--- src/rtl/vga_pkg.sv ---
// Shared definitions for the VGA timing receiver: lock FSM encoding, default counter widths
// and the nominal timing of the 12 MHz VGA generator this block is paired with.
package vga_pkg;

  localparam int unsigned DefHTimerBits = 9;
  localparam int unsigned DefVTimerBits = 9;

  localparam int unsigned NomLineClks   = 382;
  localparam int unsigned NomHsyncClks  = 46;
  localparam int unsigned NomFrameLines = 526;

  typedef enum logic [1:0] {
    StSearch  = 2'd0,
    StMeasure = 2'd1,
    StLocked  = 2'd2
  } vga_state_e;

endpackage

--- src/rtl/vga_sync_edge.sv ---
// Two-flop synchronizer for an asynchronous active-low sync pin plus edge detection on the
// synchronized level. Flops idle high so reset never creates a spurious falling edge.
module vga_sync_edge (
  input  logic CLK,
  input  logic RST,
  input  logic async_i,
  output logic level_o,
  output logic rise_o,
  output logic fall_o
);

  logic meta_q, sync_q, dly_q;

  always_ff @(posedge CLK or posedge RST) begin
    if (RST) begin
      meta_q <= 1'b1;
      sync_q <= 1'b1;
      dly_q  <= 1'b1;
    end else begin
      meta_q <= async_i;
      sync_q <= meta_q;
      dly_q  <= sync_q;
    end
  end

  assign level_o = sync_q;
  assign rise_o  = sync_q & ~dly_q;
  assign fall_o  = ~sync_q & dly_q;

endmodule

--- src/rtl/vga_timing_rx.sv ---
// Measures incoming VGA sync timing (line period, hsync width, frame length), tracks the
// raster position and reports lock once consecutive frames agree.
module vga_timing_rx
  import vga_pkg::*;
#(
  parameter int unsigned H_TIMER_BITS = DefHTimerBits,
  parameter int unsigned V_TIMER_BITS = DefVTimerBits,
  parameter int unsigned LOCK_FRAMES  = 2,
  parameter int unsigned H_TOL        = 1
) (
  input  logic                  CLK,
  input  logic                  RST,
  input  logic                  hsync_in,
  input  logic                  vsync_in,
  output logic [H_TIMER_BITS:0] x,
  output logic [V_TIMER_BITS:0] y,
  output logic [H_TIMER_BITS:0] line_len,
  output logic [H_TIMER_BITS:0] hs_width,
  output logic [V_TIMER_BITS:0] frame_lines,
  output logic                  locked,
  output logic                  line_strobe,
  output logic                  frame_strobe,
  output logic                  err
);

  localparam int unsigned HW     = H_TIMER_BITS + 1;
  localparam int unsigned VW     = V_TIMER_BITS + 1;
  localparam int unsigned MatchW = $clog2(LOCK_FRAMES + 1);

  localparam logic [HW-1:0]     XMax     = '1;
  localparam logic [HW-1:0]     XPreMax  = XMax - 1'b1;
  localparam logic [VW-1:0]     YMax     = '1;
  localparam logic [HW-1:0]     HTol     = HW'(H_TOL);
  localparam logic [MatchW-1:0] LockLast = MatchW'(LOCK_FRAMES - 1);

  logic h_level, h_rise, h_fall;
  logic v_level, v_rise, v_fall;
  logic unused_v;

  vga_sync_edge u_hsync (
    .CLK     (CLK),
    .RST     (RST),
    .async_i (hsync_in),
    .level_o (h_level),
    .rise_o  (h_rise),
    .fall_o  (h_fall)
  );

  vga_sync_edge u_vsync (
    .CLK     (CLK),
    .RST     (RST),
    .async_i (vsync_in),
    .level_o (v_level),
    .rise_o  (v_rise),
    .fall_o  (v_fall)
  );

  assign unused_v = v_level ^ v_rise;

  logic [HW-1:0] x_q, line_len_q, hs_cnt_q, hs_width_q;
  logic [VW-1:0] y_q, frame_lines_q;
  logic          line_strobe_q, frame_strobe_q;

  always_ff @(posedge CLK or posedge RST) begin
    if (RST) begin
      x_q            <= '0;
      y_q            <= '0;
      line_len_q     <= '0;
      hs_cnt_q       <= '0;
      hs_width_q     <= '0;
      frame_lines_q  <= '0;
      line_strobe_q  <= 1'b0;
      frame_strobe_q <= 1'b0;
    end else begin
      line_strobe_q  <= h_fall;
      frame_strobe_q <= v_fall;

      if (h_fall) begin
        x_q        <= '0;
        line_len_q <= (x_q == XMax) ? XMax : x_q + 1'b1;
      end else if (x_q != XMax) begin
        x_q <= x_q + 1'b1;
      end

      // vsync wins over a coincident hsync for the line counter
      if (v_fall) begin
        y_q           <= '0;
        frame_lines_q <= (y_q == YMax) ? YMax : y_q + 1'b1;
      end else if (h_fall && (y_q != YMax)) begin
        y_q <= y_q + 1'b1;
      end

      if (h_rise) begin
        hs_width_q <= hs_cnt_q;
        hs_cnt_q   <= '0;
      end else if (!h_level && (hs_cnt_q != XMax)) begin
        hs_cnt_q <= hs_cnt_q + 1'b1;
      end
    end
  end

  // Fires only on the step into saturation, so a dead hsync gives a single err pulse.
  logic          x_hit;
  logic [HW-1:0] line_dev;

  vga_state_e        state_q;
  logic [HW-1:0]     ref_line_q;
  logic [VW-1:0]     ref_frame_q;
  logic [MatchW-1:0] match_q;
  logic              locked_q, err_q;

  always_comb begin
    x_hit    = !h_fall && (x_q == XPreMax);
    line_dev = (line_len_q >= ref_line_q) ? line_len_q - ref_line_q : ref_line_q - line_len_q;
  end

  always_ff @(posedge CLK or posedge RST) begin
    if (RST) begin
      state_q     <= StSearch;
      ref_line_q  <= '0;
      ref_frame_q <= '0;
      match_q     <= '0;
      locked_q    <= 1'b0;
      err_q       <= 1'b0;
    end else begin
      err_q <= 1'b0;
      if (x_hit) begin
        state_q  <= StSearch;
        match_q  <= '0;
        locked_q <= 1'b0;
        err_q    <= 1'b1;
      end else begin
        unique case (state_q)
          StSearch: begin
            if (frame_strobe_q) begin
              state_q     <= StMeasure;
              ref_line_q  <= line_len_q;
              ref_frame_q <= frame_lines_q;
              match_q     <= '0;
            end
          end
          StMeasure: begin
            if (frame_strobe_q) begin
              if ((line_len_q == ref_line_q) && (frame_lines_q == ref_frame_q)) begin
                if (match_q == LockLast) begin
                  state_q  <= StLocked;
                  locked_q <= 1'b1;
                  match_q  <= MatchW'(LOCK_FRAMES);
                end else begin
                  match_q <= match_q + 1'b1;
                end
              end else begin
                ref_line_q  <= line_len_q;
                ref_frame_q <= frame_lines_q;
                match_q     <= '0;
              end
            end
          end
          StLocked: begin
            if ((line_strobe_q && (line_dev > HTol)) ||
                (frame_strobe_q && (frame_lines_q != ref_frame_q))) begin
              state_q  <= StSearch;
              match_q  <= '0;
              locked_q <= 1'b0;
              err_q    <= 1'b1;
            end
          end
          default: begin
            state_q  <= StSearch;
            locked_q <= 1'b0;
          end
        endcase
      end
    end
  end

  assign x            = x_q;
  assign y            = y_q;
  assign line_len     = line_len_q;
  assign hs_width     = hs_width_q;
  assign frame_lines  = frame_lines_q;
  assign locked       = locked_q;
  assign line_strobe  = line_strobe_q;
  assign frame_strobe = frame_strobe_q;
  assign err          = err_q;

endmodule
--- config.mk ---
export PLATFORM = asap7
export DESIGN_NAME = vga_timing_rx
export DESIGN_NICKNAME = d
export VERILOG_FILES = /design/src/rtl/vga_pkg.sv /design/src/rtl/vga_sync_edge.sv /design/src/rtl/vga_timing_rx.sv
export SDC_FILE = /design/constraint.sdc
export NUM_CORES = 1
export LEC_CHECK = 0
export ABC_AREA = 1
export BUFFER_PORTS_ARGS = -buffer_cell BUFx2_ASAP7_75t_R
export CELL_PAD_IN_SITES_DETAIL_PLACEMENT = 1
export CELL_PAD_IN_SITES_GLOBAL_PLACEMENT = 1
export CORE_ASPECT_RATIO = 1.1
export CORE_MARGIN = 1.5
export CORE_UTILIZATION = 34
export CORNER = BC
export CTS_CLUSTER_DIAMETER = 5
export DETAILED_ROUTE_END_ITERATION = 8
export PLACE_DENSITY_LB_ADDON = 0.1
export SYNTH_ARGS = -nofsm -noshare
export SYNTH_HDL_FRONTEND = slang
export SYNTH_SLANG_ARGS = --single-unit
--- constraint.sdc ---
# times in ps, capacitances in fF
create_clock -name CLK -period 456 [get_ports CLK]
set_clock_uncertainty 10 [all_clocks]
set_input_delay 68.4 -clock CLK [delete_from_list [all_inputs] [get_ports CLK]]
set_output_delay 68.4 -clock CLK [all_outputs]
set_load 3 [all_outputs]
--- asap7_excerpts/config.mk ---
# Excerpt of asap7/config.mk
# The design's config.mk overrides what is set with ?=.
export DONT_USE_CELLS          = *x1p*_ASAP7* *xp*_ASAP7*
export DONT_USE_CELLS          += SDF* ICG*
export MIN_ROUTING_LAYER       ?= M2
export MIN_CLK_ROUTING_LAYER   ?= M4
export MAX_ROUTING_LAYER       ?= M7
--- asap7_excerpts/tech.lef ---
# Excerpt of asap7/lef/asap7_tech_1x_201209.lef
LAYER M2
  TYPE ROUTING ;
  DIRECTION HORIZONTAL ;
  WIDTH 0.018 ;
  PITCH 0.045 0.036 ;
END M2
LAYER M3
  TYPE ROUTING ;
  DIRECTION VERTICAL ;
  PITCH 0.036 ;
  WIDTH 0.018 ;
END M3
LAYER M4
  TYPE ROUTING ;
  DIRECTION HORIZONTAL ;
  PITCH 0.048 ;
  WIDTH 0.024 ;
END M4
LAYER M5
  TYPE ROUTING ;
  DIRECTION VERTICAL ;
  PITCH 0.048 ;
  WIDTH 0.024 ;
END M5
LAYER M6
  TYPE ROUTING ;
  DIRECTION HORIZONTAL ;
  PITCH 0.064 ;
  WIDTH 0.032 ;
END M6
LAYER M7
  TYPE ROUTING ;
  DIRECTION VERTICAL ;
  PITCH 0.064 ;
  WIDTH 0.032 ;
  TYPE ROUTING ;
  DIRECTION VERTICAL ;
END M7
# Excerpt of asap7/lef/asap7sc7p5t_28_R_1x_220121a.lef
SITE asap7sc7p5t
  CLASS CORE ;
  SIZE 0.054 BY 0.270 ;
END asap7sc7p5t
--- asap7_excerpts/setRC.tcl ---
# Excerpt of asap7/setRC.tcl
# Resistance in kohm and capacitance in fF, per um of wire. Final timing uses extracted values instead.
set_layer_rc -layer M2 -resistance 4.62311E-02 -capacitance 1.84542E-01
set_layer_rc -layer M3 -resistance 3.63251E-02 -capacitance 1.53955E-01
set_layer_rc -layer M4 -resistance 2.03083E-02 -capacitance 1.89434E-01
set_layer_rc -layer M5 -resistance 1.93005E-02 -capacitance 1.71593E-01
set_layer_rc -layer M6 -resistance 1.18619E-02 -capacitance 1.76146E-01
set_layer_rc -layer M7 -resistance 1.25311E-02 -capacitance 1.47030E-01
set_wire_rc -signal -resistance 3.23151E-02 -capacitance 1.73323E-01
set_wire_rc -clock -resistance 5.13971E-02 -capacitance 1.44549E-01
--- asap7_excerpts/cells.lib ---
/* Parts of the Liberty data used for synthesis and timing (excerpt, values as in the source).
   Cells: for some kinds of gate, the type with the most instances after synthesis of run 1. Some
   cells of the worst setup path after synthesis of run 1 are included. Delay tables are given for
   some arcs of that path, cut to the rows and columns near its slews and loads. Of an arc's
   conditions, only those that set its delay on the path are kept. The other tables are samples, cut
   to their first index points. All files have the units and conditions of the first. Other cells,
   attributes and tables are omitted. */
/* asap7/lib/NLDM/asap7sc7p5t_AO_RVT_FF_nldm_211120.lib.gz */
library (asap7sc7p5t_AO_RVT_FF_nldm_211120) {
  delay_model : table_lookup;
  capacitive_load_unit (1,ff);
  leakage_power_unit : "1pW";
  time_unit : "1ps";
  voltage_unit : "1V";
  input_threshold_pct_fall : 50;
  input_threshold_pct_rise : 50;
  nom_temperature : 0;
  nom_voltage : 0.77;
  output_threshold_pct_fall : 50;
  output_threshold_pct_rise : 50;
  slew_lower_threshold_pct_fall : 10;
  slew_lower_threshold_pct_rise : 10;
  slew_upper_threshold_pct_fall : 90;
  slew_upper_threshold_pct_rise : 90;
  operating_conditions (PVT_0P77V_0C) {
    process : 1;
    temperature : 0;
    voltage : 0.77;
  }
  lu_table_template (delay_template_7x7_x1) {
    variable_1 : input_net_transition;
    variable_2 : total_output_net_capacitance;
  }
  cell (AOI21x1_ASAP7_75t_R) {
    area : 0.11664;
    pin (Y) {
      direction : output;
      function : "(!A1 * !B) + (!A2 * !B)";
      max_capacitance : 23.04;
      timing () {
        related_pin : "B";
        timing_sense : negative_unate;
        timing_type : combinational;
        when : "(A1 * !A2)";
        cell_rise (delay_template_7x7_x1) {
          index_1 ("5, 10, 20, 40");
          index_2 ("0.36, 0.72");
          values ( \
            "6.58224, 7.57425", \
            "8.05003, 9.04459", \
            "10.1169, 11.4443", \
            "12.9424, 14.6526" \
          );
        }
      }
    }
    pin (A1) {
      direction : input;
      capacitance : 1.23979;
    }
    pin (A2) {
      direction : input;
      capacitance : 1.08977;
    }
    pin (B) {
      direction : input;
      capacitance : 1.24162;
    }
  }
}
/* asap7/lib/NLDM/asap7sc7p5t_INVBUF_RVT_FF_nldm_220122.lib.gz */
library (asap7sc7p5t_INVBUF_RVT_FF_nldm_211120) {
  lu_table_template (delay_template_7x7_x1) {
    variable_1 : input_net_transition;
    variable_2 : total_output_net_capacitance;
  }
  cell (INVx1_ASAP7_75t_R) {
    area : 0.04374;
    leakage_power () {
      value : 32.6162;
    }
    pin (Y) {
      direction : output;
      function : "!A";
      max_capacitance : 46.08;
    }
    pin (A) {
      direction : input;
      capacitance : 0.683716;
    }
  }
  cell (INVx2_ASAP7_75t_R) {
    area : 0.05832;
    pin (Y) {
      direction : output;
      function : "!A";
      max_capacitance : 92.16;
      timing () {
        related_pin : "A";
        timing_sense : negative_unate;
        timing_type : combinational;
        cell_rise (delay_template_7x7_x1) {
          index_1 ("20, 40");
          index_2 ("1.44, 2.88");
          values ( \
            "8.25895, 11.2629", \
            "10.978, 14.9511" \
          );
        }
      }
    }
    pin (A) {
      direction : input;
      capacitance : 1.32045;
    }
  }
}
/* asap7/lib/NLDM/asap7sc7p5t_OA_RVT_FF_nldm_211120.lib.gz */
library (asap7sc7p5t_OA_RVT_FF_nldm_211120) {
  lu_table_template (delay_template_7x7_x1) {
    variable_1 : input_net_transition;
    variable_2 : total_output_net_capacitance;
  }
  cell (OAI21x1_ASAP7_75t_R) {
    area : 0.11664;
    pin (Y) {
      direction : output;
      function : "(!A1 * !A2) + (!B)";
      max_capacitance : 46.08;
      timing () {
        related_pin : "A1";
        timing_sense : negative_unate;
        timing_type : combinational;
        cell_rise (delay_template_7x7_x1) {
          index_1 ("5, 10, 20");
          index_2 ("1.44, 2.88");
          values ( \
            "9.54004, 13.247", \
            "11.0154, 14.7337", \
            "13.9745, 17.9575" \
          );
        }
      }
    }
    pin (A1) {
      direction : input;
      capacitance : 1.23921;
    }
    pin (A2) {
      direction : input;
      capacitance : 1.07892;
    }
    pin (B) {
      direction : input;
      capacitance : 1.37889;
    }
  }
}
/* asap7/lib/NLDM/asap7sc7p5t_SIMPLE_RVT_FF_nldm_211120.lib.gz */
library (asap7sc7p5t_SIMPLE_RVT_FF_nldm_250407) {
  lu_table_template (delay_template_7x7) {
    variable_1 : input_net_transition;
    variable_2 : total_output_net_capacitance;
  }
  cell (NAND2x1_ASAP7_75t_R) {
    area : 0.08748;
    cell_leakage_power : 73.0228;
    leakage_power () {
      value : 73.0228;
    }
    pin (Y) {
      direction : output;
      function : "(!A) + (!B)";
      max_capacitance : 46.08;
      timing () {
        related_pin : "B";
        timing_sense : negative_unate;
        timing_type : combinational;
        cell_rise (delay_template_7x7) {
          index_1 ("10, 20, 40");
          index_2 ("0.72, 1.44, 2.88");
          values ( \
            "7.80387, 9.91639, 13.8902", \
            "10.0462, 12.84, 17.2648", \
            "13.3297, 16.99, 22.7989" \
          );
        }
      }
    }
    pin (A) {
      direction : input;
      capacitance : 1.07898;
    }
    pin (B) {
      direction : input;
      capacitance : 1.08055;
    }
  }
  cell (NOR2x1_ASAP7_75t_R) {
    area : 0.08748;
    cell_leakage_power : 45.8729;
    leakage_power () {
      value : 45.8729;
    }
    pin (Y) {
      direction : output;
      function : "(!A * !B)";
      max_capacitance : 46.08;
    }
    pin (A) {
      direction : input;
      capacitance : 1.08944;
    }
    pin (B) {
      direction : input;
      capacitance : 1.10419;
    }
  }
  cell (NOR2x2_ASAP7_75t_R) {
    area : 0.1458;
    pin (Y) {
      direction : output;
      function : "(!A * !B)";
      max_capacitance : 92.16;
      timing () {
        related_pin : "B";
        timing_sense : negative_unate;
        timing_type : combinational;
        cell_fall (delay_template_7x7) {
          index_1 ("20, 40, 80");
          index_2 ("2.88, 5.76");
          values ( \
            "11.553, 15.7468", \
            "14.6501, 20.1329", \
            "18.793, 26.023" \
          );
        }
      }
    }
    pin (A) {
      direction : input;
      capacitance : 2.10831;
    }
    pin (B) {
      direction : input;
      capacitance : 2.22658;
    }
  }
}
/* asap7/lib/NLDM/asap7sc7p5t_SEQ_RVT_FF_nldm_220123.lib */
library (asap7sc7p5t_SEQ_RVT_FF_nldm_220123) {
  lu_table_template (delay_template_7x7) {
    variable_1 : input_net_transition;
    variable_2 : total_output_net_capacitance;
  }
  power_lut_template (passive_power_template_7x1) {
    variable_1 : input_transition_time;
  }
  cell (DFFASRHQNx1_ASAP7_75t_R) {
    area : 0.37908;
    leakage_power () {
      value : 190.671;
    }
    pin (QN) {
      direction : output;
      function : "IQN";
      max_capacitance : 46.08;
      timing () {
        related_pin : "CLK";
        timing_sense : non_unate;
        timing_type : rising_edge;
        cell_fall (delay_template_7x7) {
          index_1 ("5, 10");
          index_2 ("2.88, 5.76");
          values ( \
            "46.7566, 56.3899", \
            "48.2945, 57.9249" \
          );
        }
      }
    }
    pin (CLK) {
      direction : input;
      capacitance : 0.503152;
      internal_power () {
        when : "(!D * !RESETN * !SETN * !QN)";
        rise_power (passive_power_template_7x1) {
          index_1 ("5, 10");
          values ( \
            "0.3345, 0.32966" \
          );
        }
      }
    }
    pin (D) {
      direction : input;
      capacitance : 0.623429;
    }
    pin (RESETN) {
      direction : input;
      capacitance : 0.802909;
    }
    pin (SETN) {
      direction : input;
      capacitance : 1.16446;
    }
    ff (IQN,IQNN) {
      clear : "!SETN";
      clocked_on : "CLK";
      next_state : "!D";
      preset : "!RESETN";
    }
  }
}
* Yosys cells after proc, flatten, opt, wreduce, memory -nomap -nowiden
Cells that the tools add are included. Widths: inputs -> output; s select.
Word-level totals: input port bits 4, output and inout port bits 54, word-level logic and storage cells 114, flip-flop bits (word level) 94
Operators by class: multiplexer cells 39, equal/unequal tests 21, bitwise logic cells 7, order comparisons 2, reduce and logical (&&, ||, !) cells 19, add/sub/neg operators 6
Operators by type and width (number):
- $mux 10 | 15
- $pmux 10 s2 | 2
- $add 10x1->10 const B | 3
- $eq 10x10->1 const B | 3
- $ne 10x10->1 const B | 3
- $mux 2 | 11
- $eq 10x10->1 | 2
- $sub 10x10->10 | 2
- $ne 3x3->1 const B | 5
- $reduce_and 5->1 | 3
- $pmux 2 s3 | 2
- $ge 10x10->1 | 1
- $gt 10x1->1 const B | 1
- $ne 10x10->1 | 1
- $mux 1 | 8
- $ne 2x2->1 const B | 4
- $reduce_bool 2->1 | 4
- $logic_and 1x1->1 | 6
- $eq 2x1->1 const B | 2
- $not 1->1 | 4
- $reduce_and 4->1 | 1
- $reduce_bool 4->1 | 1
- $and 1x1->1 | 3
- $pmux 1 s3 | 1
- 5 further kinds | 6

* Longest topological paths before layout
Gate-level depths: netlist of run 1.
word-level depth 8, mapped depth 18, mapped depth without buffers 18

* By module
Synthesis of run 1 repeated with hierarchy kept, for this count alone.
Second synthesis, totals: cells, all modules 693, area, all modules 90.629 um^2
By module, submodules not included:
- vga_timing_rx | instances 1, cells an instance 673, seq. area each 33.359 um^2, area an instance 87.334 um^2
- vga_sync_edge | instances 2, cells an instance 10, seq. area each 1.137 um^2, area an instance 1.648 um^2

* Least setup slack after synthesis of run 1
Ideal clock, no wire load.
path kind flip-flop to flip-flop, from reg ref_line_q[7], to reg state_q[0], data arrival time 301.5 ps, period minus slack after synthesis 326.6 ps, stages on the path, launching flop included 18, library setup time 15.1 ps, slack 129.4 ps, cells stage by stage DFFASRHQNx1 INVx2 NAND2x1 NAND2x2 NOR2x2 NAND2x2 INVx4 AOI21x1 NAND2x2 NAND2x1 NAND3x1 NAND2x1 NAND3x1 OAI21x1 NAND2x1 OAI21x1 NOR2x1 AOI21x1
On the way: longest elaborated chain between the ends 7, elaborated cells on any way between the ends 12, those cells by class 2 x add/sub; 2 x order compare; 3 x eq/ne; 1 x mux; 4 x reduce/logical
Ends and longest elaborated chain:
- start: declaration | line vga_timing_rx.sv:107 | logic [HW-1:0] ref_line_q;
- start signal: assignment | line vga_timing_rx.sv:137 | ref_line_q <= line_len_q;
- start signal: assignment | line vga_timing_rx.sv:153 | ref_line_q <= line_len_q;
- $sub 10x10->10 / $ge 10x10->1 (equally long branches) | line vga_timing_rx.sv:114 | line_dev = (line_len_q >= ref_line_q) ? line_len_q - ref_line_q : ref_line_q - line_len_q;
- $mux 10 | line vga_timing_rx.sv:114
- $gt 10x1->1 | line vga_timing_rx.sv:160 | if ((line_strobe_q && (line_dev > HTol)) ||
- $logic_and 1x1->1 | line vga_timing_rx.sv:160
- $logic_or 1x1->1 | line vga_timing_rx.sv:160
- $ne 3x3->1 (no source line)
- $reduce_and 5->1 (no source line) *
- end signal: assignment | line vga_timing_rx.sv:146 | state_q <= StLocked;
- end signal: assignment | line vga_timing_rx.sv:162 | state_q <= StSearch;
- end signal: assignment | line vga_timing_rx.sv:169 | state_q <= StSearch;
- end: declaration | line vga_timing_rx.sv:106 | vga_state_e state_q;
Every way passes the cells marked *; elsewhere a longest branch is shown, timed or not. A chain may end at the register's enable or synchronous reset.

* Worst setup path after layout of run 1
from reg line_len_q[3] (netlist: line_len[3]), to reg state_q[0]
On the way: longest elaborated chain between the ends 7, elaborated cells on any way between the ends 12, those cells by class 2 x add/sub; 2 x order compare; 3 x eq/ne; 1 x mux; 4 x reduce/logical
Ends and longest elaborated chain:
- start: declaration | line vga_timing_rx.sv:60 | logic [HW-1:0] x_q, line_len_q, hs_cnt_q, hs_width_q;
- start signal: assignment | line vga_timing_rx.sv:80 | line_len_q <= (x_q == XMax) ? XMax : x_q + 1'b1;
- $sub 10x10->10 / $ge 10x10->1 (equally long branches) | line vga_timing_rx.sv:114
- $mux 10 | line vga_timing_rx.sv:114
- $gt 10x1->1 | line vga_timing_rx.sv:160
- $logic_and 1x1->1 | line vga_timing_rx.sv:160
- $logic_or 1x1->1 | line vga_timing_rx.sv:160
- $ne 3x3->1 (no source line)
- $reduce_and 5->1 (no source line) *
Marked as above.

* Use of the excerpt's cells after synthesis of run 1
Cells by type:
- INVx1 | number 121, area 5.293 um^2
- NOR2x1 | number 102, area 8.923 um^2
- DFFASRHQNx1 | number 94, area 35.634 um^2
- NAND2x1 | number 63, area 5.511 um^2
- OAI21x1 | number 46, area 5.365 um^2
- AOI21x1 | number 31, area 3.616 um^2
- INVx2 | number 9, area 0.525 um^2
- NOR2x2 | number 7, area 1.021 um^2
- other types (28) | number 225, area 25.792 um^2
- all cells | number 698, area 91.679 um^2

* Cell delays on the worst setup path before layout of run 1
Ideal clock, no wire load.
Launch: path kind flip-flop to flip-flop, clock arrival at the launching flip-flop 0.0 ps
Arc by arc:
- DFFASRHQNx1 | pins CLK->QN, edges rise->fall, slew at the input 0.0 ps, load capacitance 5.54 fF, arc delay 54.1 ps
- INVx2 | pins A->Y, edges fall->rise, slew at the input 39.4 ps, load capacitance 2.18 fF, arc delay 12.9 ps
- NAND2x1 | pins B->Y, edges rise->fall, slew at the input 15.6 ps, load capacitance 2.67 fF, arc delay 12.1 ps
- NAND2x2 | pins A->Y, edges fall->rise, slew at the input 18.7 ps, load capacitance 5.40 fF, arc delay 17.8 ps
- NOR2x2 | pins B->Y, edges rise->fall, slew at the input 23.0 ps, load capacitance 5.39 fF, arc delay 15.8 ps
- NAND2x2 | pins B->Y, edges fall->rise, slew at the input 20.9 ps, load capacitance 6.30 fF, arc delay 18.4 ps
- INVx4 | pins A->Y, edges rise->fall, slew at the input 24.7 ps, load capacitance 3.66 fF, arc delay 8.4 ps
- AOI21x1 | pins A1->Y, edges fall->rise, slew at the input 10.1 ps, load capacitance 10.51 fF, arc delay 33.5 ps
- NAND2x2 | pins B->Y, edges rise->fall, slew at the input 65.1 ps, load capacitance 7.70 fF, arc delay 23.5 ps
- NAND2x1 | pins B->Y, edges fall->rise, slew at the input 32.0 ps, load capacitance 1.38 fF, arc delay 15.1 ps
- NAND3x1 | pins B->Y, edges rise->fall, slew at the input 17.1 ps, load capacitance 1.08 fF, arc delay 9.1 ps
- NAND2x1 | pins B->Y, edges fall->rise, slew at the input 12.6 ps, load capacitance 2.10 fF, arc delay 12.5 ps
- NAND3x1 | pins A->Y, edges rise->fall, slew at the input 18.9 ps, load capacitance 1.22 fF, arc delay 9.2 ps
- OAI21x1 | pins A1->Y, edges fall->rise, slew at the input 13.3 ps, load capacitance 2.17 fF, arc delay 13.9 ps
- NAND2x1 | pins B->Y, edges rise->fall, slew at the input 19.4 ps, load capacitance 1.08 fF, arc delay 8.6 ps
- OAI21x1 | pins A2->Y, edges fall->rise, slew at the input 11.1 ps, load capacitance 3.27 fF, arc delay 15.7 ps
- NOR2x1 | pins B->Y, edges rise->fall, slew at the input 25.1 ps, load capacitance 1.24 fF, arc delay 11.4 ps
- AOI21x1 | pins B->Y, edges fall->rise, slew at the input 12.7 ps, load capacitance 0.62 fF, arc delay 9.4 ps
At the end point: data arrival time 301.5 ps, required time 430.9 ps, slack 129.4 ps

==> results of run 1 <==
-- cells in the final DEF (no fill, tap or decap), drive strengths merged --
cell and instances:
OR5 1, OAI21 46, AND5 1, MAJ 1, NAND3 12, AND4 2, OAI22 2, AOI211 1
AOI22 7, NOR2 109, INV 133, OR2 2, NAND2 68, AND2 14, OA21 10, AO22 10
TIEHI 94, BUF 74, OR4 4, AO32 4, AO21 60, NOR3 5, AOI21 31, DFFASRHQN 94
AND3 16, XOR2 25, OA22 8, AO221 1, XNOR2 10
-- metrics by stage --
stage	util [%]	total power (uW)	setup WS [ps]	instances
CTS	39.0	1090	93.3	971
global placement	38.5	909	99.2	958
finish	39.0	1080	93.4	971
global route	39.0	1130	77.8	971
floorplan	-	847	126	791
detailed placement	38.5	914	96.9	958
-- worst max-delay path, cell delays in order, from the launching register on --
cell and delay (ps):
DFFASRHQNx1 64, XOR2x2 38, NOR2x1 22, NAND3x1 15, AOI21x1 43, NOR2x2 36
NAND2x1 21, NAND3x1 9, NAND2x1 13, NAND3x1 10, OAI21x1 14, NAND2x1 9
OAI21x1 16, NOR2x1 12, AOI21x1 11
-- per-layer routing --
layer | part of all wire, % | wire length [um] | GRT usage [%] | vias to the layer above
M2 | 40 | 777 | 13.9 | 3431
M6 | 0 | 0 | 0 | 0
M1 | - | - | - | 2405
M3 | 53 | 1040 | 14.1 | 178
M5 | 2.5 | 49 | 1.63 | 0
M7 | 0 | 0 | 0 | -
M4 | 4.9 | 96 | 1.75 | 59
-- path summary, 6_finish.rpt --
| kind | from | to | slack (ps) | cells after the start |
|---|---|---|---|---|
| max | line_len[3] | state_q[0] | 93 | 14 |
| min | hsync_in | u_hsync.meta_q | 5 | 1 |
| max reg2reg | line_len[3] | state_q[0] | 93 | 14 |
| min reg2reg | u_hsync.meta_q | u_hsync.level_o | 21 | 1 |
| max in group asynchronous | RST | ref_line_q[1] | 306 | 3 |
| min in group asynchronous | RST | hs_width[7] | 42 | 2 |
-- area by class of cell --
type                    count  area share [%]
tie cells                  94            3.97
clock buffers              12            1.35
multi-input cells         450            46.5
repair buffers             62            4.43
well taps                 126            3.55
inverters                 132            5.80
clock inverters             1          0.0703
flip-flops and latches     94            34.4
-- sequential cells by signal, summed over array words and instances, names as in the netlist, 2 cells and up --
register	count
hs_width	10
state_q	2
x	10
line_len	10
ref_frame_q	10
ref_line_q	10
match_q	2
frame_lines	10
y	10
hs_cnt_q	10
-- power by group through the flow --
stage / Sequential (uW) / Combinational (uW) / Clock (uW)
5_1_grt: 305 / 631 / 189
4_1_cts: 302 / 606 / 182
6_report: 301 / 600 / 176
2_1_floorplan: 287 / 560 / 0
3_5_place_dp: 309 / 605 / 0
3_3_place_gp: 307 / 602 / 0
-- kinds of logic after synthesis --
logic type	Yosys count	share of synthesized area [%]
other	1	0.0477
adder cells (fa/ha/maj)	1	0.143
buffers and inverters	153	8.57
flip-flops	94	38.9
AND/OR/NAND/NOR	234	24.6
XOR/XNOR	35	6.14
AO/OA/AOI/OAI	180	21.6
==> results.py, run 1 <==
metrics = {
    "power_and_ir_drop": {
        "leakage_uw": 0.0501,
        "p_seq_share_pct": 28.0,
        "p_comb_share_pct": 55.7,
        "switching_share_pct": 48.5,
        "switchingPower_uw": 523,
        "power.density_nw_per_um2": 10400,
        "p_clk_share_pct": 16.4,
        "intPower_uw": 555,
        "vdd_drop_max_uv": 5270,
    },
    "detailed_routing": {
        "final_antenna_net_count": 0,
        "firstDrtPassIters": 3,
        "drc_errors": 0,
        "routed_via_density": 6.25,
        "routed_wl_mm": 1.96,
        "vias": 6073,
        "routedWlPerCell_um": 2.02,
        "drt_iter0_drc": 111,
    },
    "timing": {
        "period_share_pct": 79.5,
        "timing_hold_violations_final": 0,
        "fmax_ghz": 2.76,
        "rsz0062_at_grt": "no",
        "relSlewSlack_pct": 51.5,
        "fin_crit_ps": 363,
        "holdWs_ps": 5.32,
        "setup_viol": 0,
        "worstMarginPinSlew_ps": 155,
        "tns_ps": 0,
        "slew_viol_final": 0,
    },
    "logic_synthesis": {
        "ys.flop_type": "DFFASRHQNx1",
        "syn_inst": 698,
        "synth_common_cells": "121 x INVx1, 102 x NOR2x1, 94 x DFFASRHQNx1",
        "synth_seq_cells": 94,
        "ys_seq_area_share_pct": 38.9,
        "ys.warnings.count": 1,
        "yosysUniqueCellTypes": 36,
        "synth_top_area_share_pct": 38.9,
        "synth_area_leader_cell": "DFFASRHQNx1",
        "synth_area_per_cell_um2": 0.131,
        "yosysMostFrequentCell": "INVx1",
        "synthArstFlopShare_pct": 100,
        "synth_area_leaders": "DFFASRHQNx1 39%, NOR2x1 9.7%, NAND2x1 6.0%",
        "netlist_area_um2": 91.7,
    },
    "clock_network": {
        "cts_setup_buffers": 0,
        "cts_tree": "built",
        "numClockSinks": 94,
        "numCtsBuffers": 9,
        "h-tree-depth": 3,
        "holdBufCountCts": 0,
        "clkSlewWorstSetupHoldPaths_ps": 20,
        "insertion_delay_ps": 50,
        "cts.path.max_buffers": 2,
        "cts-root-buf": "BUFx4",
        "cts_resized": 0,
    },
    "die": {
        "die_area_um2": 377,
        "die_w_um": 18.7,
        "start_util_pct": 34.5,
        "coreArea_um2": 265,
        "io_pins": 58,
        "std_cell_rows": 63,
        "die_h_um": 20.2,
    },
    "worst_setup_path": {
        "worst_ep_arrival_time_ps": 388,
        "end_kind": "flip-flop",
        "worstSetupStartpointType": "flip-flop",
        "cp.required_ps": 482,
        "critPathKind": "reg2reg",
        "cp_max_fo": 9,
    },
    "global_route": {
        "grt_remaining_overflow": 0,
        "grt_max_degree": 44,
        "grt_use_total_pct": 6.48,
        "grt_pass1_wl_mm": 3.16,
        "first_global_vias": 6108,
    },
    "finish": {
        "drive_above_1_share_pct": 19.9,
        "fin_nets": 847,
        "n_fill_cell": 1668,
        "areaGrowthSynthToFinish_pct": 13.0,
        "postLayoutCellArea_um2": 104,
        "antenna_cells": 0,
        "multiInputGateArea_um2": 48.1,
        "seq_area_um2": 35.6,
    },
    "min_path": {
        "hold_class": "in2reg",
    },
    "place": {
        "io_buffers": 57,
        "placed_area_um2": 102,
        "hpwlAfterDp_mm": 1.61,
        "place.gp.congestion": 0.615,
    },
    "run_status": {
        "run_status": "completed",
    },
    "job": {
        "cap_violations": 0,
    },
}
Power figures use the tool's default switching activity.
==> run 2: changes to the inputs <==
Clock period 456 ps to 356 ps, I/O delays scaled along.
==> run 2 against run 1 <==
- combinational power is 32% higher
- wire length rose by 1.0%
- utilization is 0.69 points higher
- largest cell class unchanged
- cell area grew 1.8%
- sequential share of layout area is 0.60 points lower
- first-iteration DRC count shrank 23%
- worst hold slack better by 8.4 ps
- critical path type unchanged
- cell count grew 2.2%
- clock-buffer cell count stayed put
- power increased by 32%
- setup slack got worse by 76 ps
- clock power rose by 39%
==> results.py, run 2 (synthesis gave the netlist of run 1 again) <==
metrics = {
    "run_status": {
        "run_status": "completed",
    },
    "detailed_routing": {
        "final_antenna_net_count": 0,
        "wl_m2_um": 783,
        "drc_errors": 0,
        "drt_iter0_drc": 85,
        "wl_m4_um": 77,
        "routedWlPerCell_um": 2.00,
        "routed_wl_mm": 1.98,
        "firstDrtPassIters": 3,
        "routed_via_density": 6.24,
        "route.m3.wl_mm": 1.08,
        "vias": 6194,
    },
    "worst_setup_path": {
        "cp.required_ps": 384,
        "r2r-start": "ref_line_q[7]",
        "end_kind": "flip-flop",
        "ff2ff_setup_slack_ps": 18,
        "cp_max_fo": 5,
        "worst_ep_arrival_time_ps": 366,
        "worstSetupStartpoint": "ref_line_q[7]",
        "critPathKind": "reg2reg",
        "path_cells": "INVx2, NAND2x1, NAND2x2, NOR2x2, NAND2x2, INVx4, AOI21x1, BUFx3, NAND3x1, NAND3x1, NAND2x1, NAND2x1, NOR2x1, AOI21x1, OAI21x1, AOI21x1, NAND2x1, NAND2x1",
        "r2r_cells": 18,
        "slowest_stage": "DFFASRHQNx1",
        "crit_top_cell": "NAND2x1",
        "regToRegEndpoint": "match_q[1]",
        "worstSetupStartpointType": "flip-flop",
        "max_stage_delay_ps": 61,
    },
    "finish": {
        "postLayoutCellArea_um2": 105,
        "areaGrowthSynthToFinish_pct": 15.0,
        "drive_above_1_share_pct": 21.8,
        "final_cell_mix": "120 x INVx1, 102 x NOR2x1, 94 x DFFASRHQNx1, 94 x TIEHIx1, 63 x NAND2x1",
        "final_common_cell": "INVx1",
        "fin_nets": 865,
        "antenna_cells": 0,
        "n_fill_cell": 1690,
    },
    "timing": {
        "fin_crit_ps": 338,
        "setup_viol": 0,
        "tns_ps": 0,
        "relSlewSlack_pct": 51.6,
        "fmax_ghz": 2.96,
        "slew_viol_final": 0,
        "period_share_pct": 95.0,
        "rsz0062_at_grt": "no",
        "timing_hold_violations_final": 0,
        "worstMarginPinSlew_ps": 155,
    },
    "power_and_ir_drop": {
        "leakage_uw": 0.0518,
        "vdd_drop_max_uv": 5180,
        "power.total_uw": 1420,
        "power.density_nw_per_um2": 13400,
    },
    "clock_network": {
        "numCtsBuffers": 9,
        "clkSlewWorstSetupHoldPaths_ps": 22,
        "h-tree-depth": 3,
        "insertion_delay_ps": 50,
        "cts.path.max_buffers": 2,
        "cts_resized": 0,
        "cts_tree": "built",
        "cts-root-buf": "BUFx4",
        "numClockSinks": 94,
    },
    "min_path": {
        "min_to": "u_hsync.meta_q",
        "min-delay-start": "hsync_in",
        "min_delay_path_depth": 3,
        "hold_class": "in2reg",
    },
    "global_route": {
        "grt_pass1_wl_mm": 3.13,
        "grt_use_total_pct": 6.49,
        "first_global_vias": 6028,
        "grt_max_degree": 46,
        "grt_remaining_overflow": 0,
    },
    "die": {
        "die_h_um": 20.2,
        "die_w_um": 18.7,
        "std_cell_rows": 63,
        "coreArea_um2": 265,
        "start_util_pct": 34.5,
        "die_area_um2": 377,
        "io_pins": 58,
    },
    "place": {
        "hpwlAfterDp_mm": 1.63,
        "place.gp.congestion": 0.583,
        "io_buffers": 57,
        "placed_area_um2": 103,
    },
    "job": {
        "cap_violations": 0,
    },
}
## run 2: cell count changes in the layout (fill, tap and decap cells not counted), sizes merged
cell	change
INV	+3
BUF	+18
## run 2: per-layer routing
layer,GRT usage (%),up-vias,share of wire (%)
M1,-,2444,-
M2,13.9,3541,39
M3,14.3,156,54
M4,1.58,53,3.9
M5,1.55,0,2.4
M6,0,0,0
M7,0,-,0
## run 2: how the worst max path moves through the flow
stage,to,slack (ps),cells after the start
after floorplan,state_q[0],29,17
after global placement,match_q[0],24,18
after detailed placement,match_q[1],17,18
after CTS,match_q[1],14,18
after global routing,match_q[1],2,18
final,match_q[1],18,18
## run 2: through the flow
step	instances	hold slack [ps]	util, %	setup slack [ps]
after floorplan	791	20.8	-	29.4
after global placement	967	21.3	38.8	23.9
after detailed placement	967	21.7	38.8	17.4
after CTS	987	11.1	39.6	14.0
after global routing	992	9.03	39.7	1.73
final	992	13.8	39.7	17.8
## run 2: worst max-delay path: cells and delay by family, from the launching register on
kind / cells / cell delay, ps
buffers and inverters: 3 / 47
AO/OA/AOI/OAI: 4 / 56
flip-flops: 1 / 61
AND/OR/NAND/NOR: 11 / 147
## run 2: cell type report
cell class / count / area, um^2 / share of cell area [%]
clock buffers: 12 / 1.40 / 1.33
clock inverters: 4 / 0.335 / 0.318
inverters: 132 / 6.01 / 5.70
multi-input cells: 450 / 48.1 / 45.6
flip-flops and latches: 94 / 35.6 / 33.8
well taps: 126 / 3.67 / 3.48
tie cells: 94 / 4.11 / 3.90
repair buffers: 80 / 6.17 / 5.85
## run 2: where the power goes
group	switching [uW]	internal (uW)
Combinational	493	300
Sequential	52.3	329
Clock	141	103
## run 2: repair_timing
| action | 4_1_cts | 5_1_grt |
|---|---|---|
| endpoints found under the setup margin | 0 | 3 |
| setup buffers | 0 | 5 |
| hold buffers | 4 | 0 |
| hold endpoints to repair | 2 | 0 |
==> run 3: changes to the inputs <==
==> constraint.sdc (replaced) <==
# times in ps, capacitances in fF
create_clock -name CLK -period 356 [get_ports CLK]
set_clock_uncertainty 10 [all_clocks]
set_input_delay 35.6 -clock CLK [delete_from_list [all_inputs] [get_ports CLK]]
set_output_delay 35.6 -clock CLK [all_outputs]
set_load 3 [all_outputs]
==> run 3 against run 2 <==
- clock-buffer cell count unchanged
- critical path depth unchanged
- die area stayed put
- via count barely moved
- worst hold slack worse by 5.8 ps
- maximum frequency is essentially flat
- flip-flop and latch count unchanged
- power about the same
- setup slack is essentially flat
- critical path type unchanged
==> results.py, run 3 (synthesis gave the netlist of run 1 again) <==
metrics = {
    "run_status": {
        "run_status": "completed",
    },
    "detailed_routing": {
        "final_antenna_net_count": 0,
        "vias": 6197,
        "routedWlPerCell_um": 2.00,
        "routed_via_density": 6.23,
        "highest_layer": "M5",
        "drc_errors": 0,
        "routed_wl_mm": 1.99,
        "drt_iter0_drc": 81,
        "route.m3.wl_mm": 1.08,
        "wl_m2_um": 785,
        "firstDrtPassIters": 3,
        "wl_m4_um": 75,
    },
    "clock_network": {
        "h-tree-depth": 3,
        "numClockSinks": 94,
        "numCtsBuffers": 9,
        "clkSlewWorstSetupHoldPaths_ps": 22,
        "cts.path.max_buffers": 2,
        "cts_tree": "built",
        "cts_resized": 0,
        "cts-root-buf": "BUFx4",
        "insertion_delay_ps": 50,
    },
    "finish": {
        "fin_nets": 867,
        "areaGrowthSynthToFinish_pct": 15.2,
        "drive_above_1_share_pct": 22.0,
        "final_cell_mix": "120 x INVx1, 102 x NOR2x1, 94 x DFFASRHQNx1, 94 x TIEHIx1, 64 x BUFx2",
        "antenna_cells": 0,
        "final_common_cell": "INVx1",
        "fin_cells": 994,
    },
    "global_route": {
        "grt_pass1_wl_mm": 3.13,
        "grt_remaining_overflow": 0,
        "grt_use_total_pct": 6.50,
        "grt_max_degree": 46,
        "first_global_vias": 6040,
    },
    "power_and_ir_drop": {
        "p_clk_share_pct": 17.2,
        "intPower_uw": 733,
        "switchingPower_uw": 686,
        "p_comb_share_pct": 55.9,
        "switching_share_pct": 48.4,
        "p_seq_share_pct": 26.9,
        "leakage_uw": 0.0519,
        "power.density_nw_per_um2": 13400,
        "vdd_drop_max_uv": 5180,
    },
    "worst_setup_path": {
        "crit_top_cell": "NAND2x1",
        "worstSetupStartpointType": "flip-flop",
        "cp_max_fo": 5,
        "r2r-start": "ref_line_q[7]",
        "slowest_stage": "DFFASRHQNx1",
        "critPathKind": "reg2reg",
        "max_stage_delay_ps": 61,
        "regToRegEndpoint": "match_q[1]",
        "worst_ep_arrival_time_ps": 366,
        "end_kind": "flip-flop",
        "r2r_cells": 18,
        "ff2ff_setup_slack_ps": 18,
        "critPathBufInv": 3,
        "path_cells": "INVx2, NAND2x1, NAND2x2, NOR2x2, NAND2x2, INVx4, AOI21x1, BUFx3, NAND3x1, NAND3x1, NAND2x1, NAND2x1, NOR2x1, AOI21x1, OAI21x1, AOI21x1, NAND2x1, NAND2x1",
        "critPathTopFamily": "simple AND/OR/NAND/NOR gates",
        "cp.required_ps": 384,
    },
    "die": {
        "die_area_um2": 377,
        "std_cell_rows": 63,
        "coreArea_um2": 265,
        "die_w_um": 18.7,
        "start_util_pct": 34.5,
        "die_h_um": 20.2,
        "io_pins": 58,
    },
    "place": {
        "place.gp.congestion": 0.583,
        "dp_cells": 967,
        "io_buffers": 57,
        "hpwlAfterDp_mm": 1.63,
    },
    "timing": {
        "relSlewSlack_pct": 51.6,
        "timing_hold_violations_final": 0,
        "tns_ps": 0,
        "slew_viol_final": 0,
        "period_share_pct": 95.0,
        "fin_crit_ps": 338,
        "worstMarginPinSlew_ps": 155,
        "holdWs_ps": 8.00,
        "rsz0062_at_grt": "no",
        "fmax_ghz": 2.96,
        "setup_viol": 0,
    },
    "min_path": {
        "min_delay_path_depth": 4,
        "hold_class": "in2reg",
        "min_to": "u_vsync.meta_q",
        "min-delay-start": "vsync_in",
    },
    "job": {
        "cap_violations": 0,
    },
}
run 3: cell types whose count changed in the layout (fill, tap and decap cells not counted), sizes merged:
| cell | change |
|---|---|
| BUF | +2 |
run 3: worst max-delay path by stage:
stage,slack (ps),endpoint,from,depth (start not counted)
2_1_floorplan,29,state_q[0],ref_line_q[7],17
3_5_place_dp,17,match_q[1],line_len[7],18
4_1_cts,14,match_q[1],ref_line_q[7],18
5_1_grt,2,match_q[1],ref_line_q[7],18
3_3_place_gp,24,match_q[0],ref_line_q[7],18
6_report,18,match_q[1],ref_line_q[7],18
run 3: power groups by stage:
stage	Combinational, uW	Clock, uW	Sequential (uW)
final	793	244	382
after global routing	832	262	386
after CTS	793	250	383
after detailed placement	789	0	391
after global placement	785	0	390
after floorplan	717	0	368
run 3: worst min-delay path: cells and delay by family:
family   cells  cell delay, ps
buf+inv      4              46
run 3: repair_timing:
action	4_1_cts	5_1_grt
hold buffers	6	0
endpoints found under the hold margin	2	0
setup buffers	0	5
endpoints found under the setup margin	0	3
run 3: final cells by class:
type	count	area [um^2]
inverters	132	6.01
tie cells	94	4.11
clock buffers	12	1.40
flip-flops and latches	94	35.6
well taps	126	3.67
repair buffers	82	6.31
clock inverters	4	0.335
fillers	1689	160
multi-input cells	450	48.1
run 3: per-stage QoR:
step,setup slack (ps),power (uW),utilization [%],cell area [um^2]
finish,17.8,1420,39.8,106
global route,1.73,1480,39.8,106
CTS,14.0,1430,39.6,105
detailed placement,17.4,1180,38.8,103
global placement,23.9,1170,38.8,103
floorplan,29.4,1080,-,95.7
run 3: per-layer routing:
| metal | up-vias | GRT usage [%] |
|---|---|---|
| M1 | 2448 | - |
| M2 | 3543 | 13.9 |
| M3 | 153 | 14.3 |
| M4 | 53 | 1.58 |
| M5 | 0 | 1.55 |
| M6 | 0 | 0 |
| M7 | - | 0 |
